[src/rtl/clk_trig_monitor.sv]
// clk_trig_monitor: receive-side checker for a divided clock and its trigger
// Optional duty-cycle check is built when DUTY_CHECK_EN is defined.
// Ports:
//   fastclk, reset        system clock, synchronous active-high reset
//   clk_in, trig_in       monitored clock and trigger, asynchronous to fastclk
//   period_out, high_out  last measured period and high time, in fastclk cycles
//   meas_valid            one-cycle pulse when period_out/high_out update
//   sel_code, sel_valid   decoded divider selection and its match flag
//   locked                LOCK_CNT consecutive matches of the same selection
//   clk_lost              sticky timeout flag, cleared by the next measurement
//   trig_pulse            one-cycle pulse per synchronised trigger rising edge
//   trig_count            wrapping count of trigger rising edges
//   trig_phase            phase counter value captured at the trigger edge
//   duty_err              duty-cycle error flag (tied 0 without DUTY_CHECK_EN)
module clk_trig_monitor #(
    parameter int CNT_W       = 16,
    parameter int SYNC_STAGES = 2,
    parameter int P0          = 4,
    parameter int P1          = 8,
    parameter int P2          = 16,
    parameter int P3          = 32,
    parameter int TOL         = 1,
    parameter int LOCK_CNT    = 4,
    parameter int TIMEOUT     = 1024
) (
    input  logic             fastclk,
    input  logic             reset,
    input  logic             clk_in,
    input  logic             trig_in,
    output logic [CNT_W-1:0] period_out,
    output logic [CNT_W-1:0] high_out,
    output logic             meas_valid,
    output logic [1:0]       sel_code,
    output logic             sel_valid,
    output logic             locked,
    output logic             clk_lost,
    output logic             trig_pulse,
    output logic [7:0]       trig_count,
    output logic [CNT_W-1:0] trig_phase,
    output logic             duty_err
);
    typedef enum logic {IDLE, MEAS} state_t;
    localparam logic [CNT_W-1:0] TMO  = CNT_W'(TIMEOUT);
    localparam logic [CNT_W-1:0] ONE  = CNT_W'(1);
    localparam logic [CNT_W-1:0] ONES = '1;
    localparam int               MW   = $clog2(LOCK_CNT + 1);
    localparam logic [MW-1:0]    LCK  = MW'(LOCK_CNT);
    localparam logic [MW-1:0]    M1   = MW'(1);

    state_t                 state, state_nx;
    logic [SYNC_STAGES-1:0] clk_sync, trig_sync;
    logic                   clk_d, trig_d, clk_s, clk_rise, trig_rise;
    logic                   meas, tout, hit;
    logic [1:0]             dec;
    logic [CNT_W-1:0]       phase, high;
    logic [MW-1:0]          mcnt;

    function automatic logic near(input logic [CNT_W-1:0] p, input int px);
        logic [CNT_W+1:0] a;
        a = {2'b00, p};
        return (a + (CNT_W+2)'(TOL) >= (CNT_W+2)'(px)) && (a <= (CNT_W+2)'(px + TOL));
    endfunction

    assign clk_s     = clk_sync[SYNC_STAGES-1];
    assign clk_rise  = clk_s & ~clk_d;
    assign trig_rise = trig_sync[SYNC_STAGES-1] & ~trig_d;
    assign locked    = (mcnt == LCK);

    always_ff @(posedge fastclk) begin
        if (reset) begin
            clk_sync  <= '0;
            trig_sync <= '0;
            clk_d     <= 1'b0;
            trig_d    <= 1'b0;
        end else begin
            clk_sync  <= {clk_sync[SYNC_STAGES-2:0], clk_in};
            trig_sync <= {trig_sync[SYNC_STAGES-2:0], trig_in};
            clk_d     <= clk_s;
            trig_d    <= trig_sync[SYNC_STAGES-1];
        end
    end

    // Loading 1 after an edge makes phase equal the cycles elapsed since that edge,
    // so at the next edge it is already the full period.
    always_ff @(posedge fastclk) begin
        if (reset) begin
            phase <= '0;
            high  <= '0;
        end else begin
            phase <= clk_rise ? ONE : (phase == ONES ? phase : phase + ONE);
            high  <= clk_rise ? ONE : (clk_s && high != ONES ? high + ONE : high);
        end
    end

    always_comb begin
        hit = near(phase, P0) | near(phase, P1) | near(phase, P2) | near(phase, P3);
        dec = near(phase, P0) ? 2'd0 : near(phase, P1) ? 2'd1 : near(phase, P2) ? 2'd2 : 2'd3;
    end

    always_ff @(posedge fastclk) begin
        if (reset) state <= IDLE;
        else       state <= state_nx;
    end

    always_comb begin
        state_nx = state == IDLE ? (clk_rise ? MEAS : IDLE) : (tout ? IDLE : MEAS);
    end

    // An edge on the timeout cycle wins: it is a measurement, not a loss.
    always_comb begin
        meas = (state == MEAS) && clk_rise;
        tout = (state == MEAS) && !clk_rise && (phase == TMO);
    end

    always_ff @(posedge fastclk) begin
        if (reset) begin
            period_out <= '0;
            high_out   <= '0;
            meas_valid <= 1'b0;
            sel_code   <= 2'd0;
            sel_valid  <= 1'b0;
            mcnt       <= '0;
            clk_lost   <= 1'b0;
            trig_pulse <= 1'b0;
            trig_count <= 8'd0;
            trig_phase <= '0;
        end else begin
            meas_valid <= meas;
            trig_pulse <= trig_rise;
            if (meas) begin
                period_out <= phase;
                high_out   <= high;
                clk_lost   <= 1'b0;
                sel_valid  <= hit;
                sel_code   <= hit ? dec : sel_code;
                mcnt       <= !hit ? '0 : (dec != sel_code ? M1 : (mcnt == LCK ? LCK : mcnt + M1));
            end
            if (tout) begin
                clk_lost  <= 1'b1;
                sel_valid <= 1'b0;
                mcnt      <= '0;
            end
            if (trig_rise) begin
                trig_count <= trig_count + 8'd1;
                trig_phase <= (state == IDLE || clk_rise) ? '0 : phase;
            end
        end
    end

`ifdef DUTY_CHECK_EN
    logic [CNT_W+1:0] twice_high, per_x, duty_diff;

    always_comb begin
        twice_high = {1'b0, high, 1'b0};
        per_x      = {2'b00, phase};
        duty_diff  = twice_high > per_x ? twice_high - per_x : per_x - twice_high;
    end

    always_ff @(posedge fastclk) begin
        if (reset)     duty_err <= 1'b0;
        else if (meas) duty_err <= duty_diff > (CNT_W+2)'(2 * TOL);
    end
`else
    assign duty_err = 1'b0;
`endif
endmodule

[config.mk]
export PLATFORM = asap7
export DESIGN_NAME = clk_trig_monitor
export DESIGN_NICKNAME = d
export VERILOG_FILES = /design/src/rtl/clk_trig_monitor.sv
export SDC_FILE = /design/constraint.sdc
export NUM_CORES = 1
export LEC_CHECK = 0
export BUFFER_PORTS_ARGS = -buffer_cell BUFx2_ASAP7_75t_R
export CAP_MARGIN = 0
export CORE_MARGIN = 2.5
export CORE_UTILIZATION = 40
export CORNER = TC
export CTS_CLUSTER_DIAMETER = 15
export DETAILED_ROUTE_END_ITERATION = 12
export GPL_TIMING_DRIVEN = 0
export PLACE_DENSITY = 0.57
export SETUP_SLACK_MARGIN = 30.0
export SKIP_LAST_GASP = 1
export SYNTH_ARGS = -nofsm -noshare
export SYNTH_HDL_FRONTEND = slang
export SYNTH_SLANG_ARGS = --single-unit
export TNS_END_PERCENT = 100
[constraint.sdc]
# times in ps, capacitances in fF
create_clock -name fastclk -period 500 [get_ports fastclk]
set_input_delay 0 -clock fastclk [delete_from_list [all_inputs] [get_ports fastclk]]
set_output_delay 0 -clock fastclk [all_outputs]
set_load 0.5 [all_outputs]
Word-level counts from Yosys, hierarchy flattened
Cells that the tools add are included.

Output and inout port bits: 64. Register bits: 104. Bits of input ports: 4.

Magnitude comparators: 8. Bitwise logic cells: 8. Reductions and logical operators: 15. Add/sub/neg operators: 5. Eq/ne operators: 6. Muxes and demuxes: 16.

Operator list (count): adder 16 x 1 -> 16 bit (second input constant) (2); >= comparator 18 x 3 -> 1 bit (second input constant) (1); >= comparator 18 x 4 -> 1 bit (second input constant) (1); >= comparator 18 x 6 -> 1 bit (second input constant) (1); adder 16 x 1 -> 17 bit (second input constant) (1); >= comparator 17 x 5 -> 1 bit (second input constant) (1); equality test 16 x 11 -> 1 bit (second input constant) (1); equality test 16 bit (second input constant) (1); less-or-equal comparator 16 x 3 -> 1 bit (second input constant) (1); less-or-equal comparator 16 x 4 -> 1 bit (second input constant) (1); less-or-equal comparator 16 x 5 -> 1 bit (second input constant) (1); less-or-equal comparator 16 x 6 -> 1 bit (second input constant) (1); 2-to-1 mux 16 bit (1); != test 16 bit (second input constant) (1); 2-to-1 mux 1 bit (10); 2-to-1 mux 3 bit (3); adder 8 x 1 -> 8 bit (second input constant) (1); logical AND 1 bit (8); 2-to-1 mux 2 bit (2); nonzero test 2 bit (2); OR reduction 2 bit (2); adder 3 x 1 -> 3 bit (second input constant) (1); equality test 3 bit (second input constant) (1); NOT 1 bit (3); other kinds (7) (10).

Depth between registers and ports, before layout
Gate-level depths: netlist of the first run.

Word-level depth: 9. Gate-level depth with buffers: 10.

Worst setup path before layout of the first run
No wires, ideal clock.

Path type: register to register. Start point: register phase[2]. End point: register mcnt[2]. Path slack: 101.8 ps. Path buffers: 2. Arrival time: 392.5 ps. Clock period less this slack: 398.2 ps. Stages on the path, launching flop included: 11. Library setup time: 5.7 ps. Cells stage by stage: DFFHQNx1 BUFx6f OR5x1 BUFx6f OR3x1 AO22x2 OR4x1 AO222x2 OA211x2 OA211x2 OA21x2.

Longest elaborated chain between the ends: 9. Elaborated cells between the ends (all ways): 25. Those cells by class: add/sub (1); order compare (8); eq/ne (2); mux (5); bitwise (3); reduce/logical (6).

RTL lines: start: declaration (line 55) `logic [CNT_W-1:0] phase, high;`; start signal: assignment (line 90) `phase <= clk_rise ? ONE : (phase == ONES ? phase : phase + ONE);`; adder 16 x 1 -> 17 bit (line 61) `return (a + (CNT_W+2)'(TOL) >= (CNT_W+2)'(px)) && (a <= (CNT_W+2)'(px + TOL));`; >= comparator 17 x 5 -> 1 bit (line 61); logical AND 1 bit (line 61); 2-to-1 mux 1 bit (line 97) `dec = near(phase, P0) ? 2'd0 : near(phase, P1) ? 2'd1 : near(phase, P2) ? 2'd2 : 2'd3;`; 2-to-1 mux 2 bit (2 in series) (line 97); != test 2 bit (line 136) `mcnt <= !hit ? '0 : (dec != sel_code ? M1 : (mcnt == LCK ? LCK : mcnt + M1));`; 2-to-1 mux 3 bit (2 in series) (line 136); end signal: assignment (line 136); end: declaration (line 56) `logic [MW-1:0] mcnt;`.

Several ways; a longest one is shown, not always the timed one. A chain may end at the register's enable or synchronous reset.

Worst setup path in the final report of the first run
Start point: register phase[0]. End point: register mcnt[2].

The elaborated chain is that of the path after synthesis.

==> run_results.csv, run 1 <==
group,metric,value,unit
run_status,status,"finished clean",
power_and_ir_drop,power_leakage,87.3,nW
setup_path,regToRegSetupSlack,74,ps
drt,drt-pass1-iter-count,3,
power_and_ir_drop,total_power,0.439,mW
final_layout,nets,638,
timing,slew_violations,0,
final_layout,instances_no_fill,734,
clock_tree,clk_latency,68,ps
timing,rsz0062_at_grt,"no",
setup_path,reg2reg_to,"mcnt[2]",
yosys,syn_area,71.7,um^2
floorplan,die_area,338,um^2
global_route,overflow,0,
setup_path,cp_max_fo,10,
final_layout,seq_area,30.3,um^2
timing,tns,0,ps
min_path,hp-class,"input port to flip-flop",
setup_path,r2r_cells,10,
floorplan,rows,48,
setup_path,worstPathRequired,566,ps
clock_tree,cts-buffers-inserted,9,
global_route,track_usage,5.39,%
clock_tree,clockBufferDepth,2,
clock_tree,cts.repair.resized,0,
drt,via_count,4837,
drt,routed_wl,1500,um
global_route,grt-busiest-layer,"M2",
final_layout,antennaDiodeCount,0,
global_route,grt_pass1_vias,4524,
setup_path,timing.rr.start,"phase[0]",
setup_path,path_class,"flip-flop to flip-flop",
place,dp_cells,707,
global_route,use_m2,12.1,%
clock_tree,cts_tree,"done",
timing,skew,5.29,ps
place,place.gp.congestion,0.554,
yosys,synthCells,546,
place,dpl_worst_slack,83.9,ps
place,io_buffers,65,
floorplan,start_util,41.5,%
final_layout,num-fill-cells,886,
floorplan,core-area,173,um^2
yosys,ys_ff_latch,104,
yosys,avgSynthCellArea,0.131,um^2
global_route,m3_usage,10.7,%
timing,finalSetupViolCount,0,
timing,tightest_slew,67.9,ps
yosys,yosys_warnings,1,
clock_tree,clkTransAtPathRegs,31,ps
floorplan,die_w,18.4,um
drt,vias_per_cell,6.59,
yosys,synthDistinctLibCells,39,
clock_tree,cts_setup_buffers,0,
power_and_ir_drop,powerDensity,5320,nW/um^2
setup_path,cp-endpoint,"mcnt[2]",
final_layout,drive_gt1_share,43.1,%
global_route,grt_max_degree,17,
timing,min_period_over_period,85.3,%
setup_path,endpoint_kind,"flip-flop",
setup_path,critPathArrivalTime,492,ps
setup_path,crit_start,"phase[0]",
drt,wire_per_inst,2.04,um
clock_tree,cts_max_level,3,
final_layout,syn2layout_area_growth,15.0,%
timing,relSlewSlack,78.8,%
drt,ant_nets,0,
place,dpl.hpwl,1150,um
final_layout,final_util,47.7,%
min_path,min_from,"reset",
global_route,use_m4,1.74,%
final_layout,multiInputGateArea,34.6,um^2
drt,drtIter0Drc,162,
timing,hold_viol,0,
timing,fmax,2350,MHz
power_and_ir_drop,vdd_drop_max,1690,uV
floorplan,die_y,18.4,um
clock_tree,ctsHoldBuffers,12,
timing,post-route-worst-setup-slack,73.6,ps
global_route,grt_pass1_wl,2370,um
flow_run,cap_violations,0,
yosys,syn-num-nets,550,
yosys,ys_seq_area_share,42.3,%
floorplan,io_pins,68,
clock_tree,root_buffer,"BUFx4",
setup_path,cp-start-kind,"flip-flop",
timing,final.min_clock_period,426,ps
clock_tree,cts_num_sinks,104,
drt,drc,0,
==> synthesized netlist by cell type (all sizes together) <==
library cell,count,area (um^2)
AO31,1,0.233
AOI21,7,0.816
NOR2,20,1.75
BUF,39,3.46
AND4,3,0.306
AO221,1,0.146
XOR2,8,1.28
OA31,3,0.656
DFFHQN,104,30.3
OAI22,16,2.33
TIELO,1,0.0437
AO32,2,0.233
NAND3,2,0.321
OR2,9,0.816
NAND2,47,4.11
OAI21,11,1.28
NOR3,3,0.481
AO21,8,0.700
XNOR2,9,1.44
OA211,38,4.43
AND2,45,3.94
AND3,24,2.10
AOI211,1,0.175
AO222,1,0.175
AOI22,1,0.146
AND5,2,0.233
OR5,4,0.467
OR3,22,1.92
OA21,26,2.65
INV,75,3.28
AO22,1,0.146
AO33,1,0.146
OR4,11,1.15
==> critical path, cell delays in order (launching register included) <==
cell and delay, ps:
DFFHQNx1 57, BUFx4f 30, OR5x1 49, BUFx6f 28
OR3x1 39, AO22x2 37, OR4x1 42, AO222x2 42
OA211x2 33, OA211x2 39, OA21x2 25
==> per-stage QoR <==
stage | instance area (um^2) | hold WS [ps]
after floorplan | 71.7 | 6.05
after CTS | 82.4 | 4.62
final | 82.4 | 5.42
after global routing | 82.4 | 5.27
after global placement | 79.2 | 23.1
after detailed placement | 79.2 | 23.3
==> cell type report <==
type	count	area share, %
tap	96	3.40
clock inverter	2	0.477
sequential	104	36.8
timing repair buffer	77	6.81
inverter	75	3.98
clock buffer	13	2.35
tie	1	0.0531
buffer	39	4.19
multi-input combinational	327	42.0
==> routing by layer <==
metal  share of wire (%)  wire, um  vias to the layer above
M1                     -         -                     1988
M2                    43       642                     2601
M3                    49       728                      192
M4                   5.8        87                       56
M5                   2.9        43                        0
M6                     0         0                        0
M7                     0         0                        -
==> worst min-delay path by stage <==
| stage | end | slack (ps) | depth (start not counted) |
|---|---|---|---|
| after floorplan | clk_sync[0] | 6 | 1 |
| after global placement | clk_sync[0] | 23 | 2 |
| after detailed placement | trig_sync[0] | 23 | 2 |
| after CTS | clk_sync[1] | 5 | 5 |
| after global routing | clk_sync[1] | 5 | 5 |
| final | clk_sync[1] | 5 | 5 |
==> placed cells by master, fill, tap and decap left out, drive strengths merged <==
master / netlist / routed
AND2: 45 / 45
AND3: 24 / 24
AND4: 3 / 3
AND5: 2 / 2
AO21: 8 / 8
AO22: 1 / 1
AO221: 1 / 1
AO222: 1 / 1
AO31: 1 / 1
AO32: 2 / 2
AO33: 1 / 1
AOI21: 7 / 7
AOI211: 1 / 1
AOI22: 1 / 1
BUF: 39 / 129
CKINVDC: 0 / 1
DFFHQN: 104 / 104
INV: 75 / 76
NAND2: 47 / 47
NAND3: 2 / 2
NOR2: 20 / 20
NOR3: 3 / 3
OA21: 26 / 26
OA211: 38 / 38
OA31: 3 / 3
OAI21: 11 / 11
OAI22: 16 / 16
OR2: 9 / 9
OR3: 22 / 22
OR4: 11 / 11
OR5: 4 / 4
TIELO: 1 / 1
XNOR2: 9 / 9
XOR2: 8 / 8
==> cell families after synthesis <==
group                     count (synthesis)  share of synthesized area, %
and+or+nand+nor                         192                          24.5
AOI/OAI and AO/OA                       118                          19.9
buffers and inverters                   114                          9.39
DFF                                     104                          42.3
xor gates and xnor gates                 17                          3.80
other                                     1                        0.0610
==> state kept, by name (all words and copies together), names as in the netlist <==
signal	cells
clk_lost	1
meas_valid	1
trig_count	8
state	1
sel_code	2
high	16
trig_d	1
sel_valid	1
phase	16
trig_sync	2
trig_pulse	1
high_out	16
clk_d	1
period_out	16
clk_sync	2
trig_phase	16
mcnt	3
==> power breakdown <==
group / internal [mW] / switching, mW / leakage, nW
Clock: 0.0785 / 0.0832 / 2.86
Sequential: 0.248 / 0.00155 / 22.8
Combinational: 0.0124 / 0.0152 / 61.6
(Power assumes the default switching activity.)
==> inputs of run 2 (changes only) <==
--- a/config.mk
+++ b/config.mk
@@ -10,9 +10,9 @@
 export CORE_MARGIN = 2.5
 export CORE_UTILIZATION = 40
 export CORNER = TC
+export CTS_BUF_LIST = BUFx4_ASAP7_75t_R
 export CTS_CLUSTER_DIAMETER = 15
 export DETAILED_ROUTE_END_ITERATION = 12
-export GPL_TIMING_DRIVEN = 0
 export PLACE_DENSITY = 0.57
 export SETUP_SLACK_MARGIN = 30.0
 export SKIP_LAST_GASP = 1
==> run 2 against run 1 <==
Wire length decreased by 4.5%. Die area unchanged. Via count decreased by 3.0%. Count of clock-buffer cells in the layout decreased by 3. Global-route usage decreased by 0.17 points. Fmax increased by 1.8%. Register-to-register slack improved by 8 ps. Clock power decreased by 24%. Sequential power about the same. Critical path depth decreased by 2. Total power decreased by 9.3%. Combinational power decreased by 10%. Critical path type unchanged. Highest routed layer unchanged.
==> run_results.csv, run 2 (synthesis results as in run 1) <==
group,metric,value,unit
clock_tree,clkTransAtPathRegs,30,ps
drt,routed_wl,1430,um
final_layout,nets,608,
floorplan,start_util,41.5,%
final_layout,antennaDiodeCount,0,
drt,drc,0,
timing,skew,5.33,ps
timing,min_period_over_period,83.8,%
global_route,grt_max_degree,63,
timing,finalSetupViolCount,0,
power_and_ir_drop,powerDensity,5050,nW/um^2
place,dpl_worst_slack,90.9,ps
place,dpl.hpwl,1060,um
run_status,status,"finished clean",
clock_tree,cts_max_level,3,
timing,hold_viol,0,
timing,slew_violations,0,
floorplan,die_area,338,um^2
setup_path,path_class,"flip-flop to flip-flop",
min_path,hp-class,"input port to flip-flop",
clock_tree,root_buffer,"BUFx4",
floorplan,core-area,173,um^2
drt,wl_m2,582,um
drt,drtIter0Drc,78,
floorplan,die_w,18.4,um
drt,m4_length,114,um
final_layout,seq_area,30.3,um^2
floorplan,io_pins,68,
power_and_ir_drop,power_leakage,81.0,nW
timing,rsz0062_at_grt,"no",
drt,drt-pass1-iter-count,4,
drt,top_layer,"M5",
clock_tree,cts_num_sinks,104,
final_layout,final_common_cell,"DFFHQNx1",
setup_path,critPathArrivalTime,485,ps
drt,ant_nets,0,
power_and_ir_drop,vdd_drop_max,1470,uV
timing,relSlewSlack,42.6,%
timing,tns,0,ps
clock_tree,cts_tree,"done",
global_route,overflow,0,
setup_path,cp-start-kind,"flip-flop",
global_route,grt_pass1_wl,2300,um
final_layout,syn2layout_area_growth,10.0,%
floorplan,die_y,18.4,um
clock_tree,cts-buffers-inserted,9,
setup_path,endpoint_kind,"flip-flop",
timing,final.min_clock_period,419,ps
global_route,track_usage,5.22,%
drt,m3_length,692,um
global_route,grt_pass1_vias,4427,
drt,via_count,4694,
place,io_buffers,66,
final_layout,drive_gt1_share,40.5,%
place,place.gp.congestion,0.541,
timing,fmax,2390,MHz
clock_tree,clk_latency,68,ps
setup_path,worstPathRequired,566,ps
setup_path,cp_max_fo,11,
drt,vias_per_cell,6.67,
final_layout,final_cell_mix,"DFFHQNx1, BUFx2, INVx1",
final_layout,num-fill-cells,884,
final_layout,multiInputGateArea,34.6,um^2
flow_run,cap_violations,0,
clock_tree,clockBufferDepth,2,
floorplan,rows,48,
timing,tightest_slew,184,ps
clock_tree,cts.repair.resized,0,
clock_tree,cts_setup_buffers,0,
timing,post-route-worst-setup-slack,81.1,ps
drt,wire_per_inst,2.04,um
==> run 2: metal layers <==
metal | track usage, % | vias up
M6 | 0 | 0
M5 | 1.59 | 0
M1 | - | 1928
M2 | 11.7 | 2521
M3 | 10.2 | 192
M7 | 0 | -
M4 | 1.93 | 53
==> run 2: worst paths after layout <==
path / startpoint / endpoint / slack (ps) / depth (start not counted)
max reg2reg: phase[4] / mcnt[2] / 81 / 8
min: reset / clk_d / 9 / 5
min reg2reg: clk_sync[0] / clk_sync[1] / 53 / 1
max: phase[4] / mcnt[2] / 81 / 8
==> run 2: metrics by stage <==
stage | total power [mW] | area [um^2] | instances | hold slack [ps] | util [%]
finish | 0.398 | 78.9 | 704 | 8.69 | 45.6
global route | 0.410 | 78.9 | 704 | 8.34 | 45.6
CTS | 0.401 | 78.9 | 704 | 8.69 | 45.6
detailed placement | 0.284 | 76.6 | 677 | 23.1 | 44.3
global placement | 0.284 | 76.6 | 677 | 23.2 | 44.3
floorplan | 0.281 | 71.7 | 546 | 6.05 | -
==> run 2: where the power goes <==
part	internal (mW)	switching [mW]	leakage [nW]	total, mW
clock	0.0410	0.0824	1.65	0.123
sequential	0.248	0.00186	22.8	0.250
combinational	0.0108	0.0140	56.5	0.0248
total	0.300	0.0982	81.0	0.398
==> run 2: worst max-delay path, stage by stage (launching register included) <==
cell      delay (ps)
DFFHQNx1          57
OR5x1             88
OR3x1             52
AO22x2            37
OR4x1             43
AO222x2           44
OA211x2           32
OA211x2           38
OA21x2            24
==> run 2: what timing repair did <==
action                                  4_1_cts  5_1_grt
hold endpoints to repair                     14        0
hold buffers                                 12        0
endpoints found under the setup margin        0        0
==> run 2: layout make-up <==
cell class,instances,share of cell area [%]
Tie cell,1,0.0555
Timing Repair Buffer,86,8.10
Multi-Input combinational cell,327,43.9
Clock inverter,5,0.518
Clock buffer,10,1.29
Inverter,75,4.18
Sequential cell,104,38.4
Tap cell,96,3.55
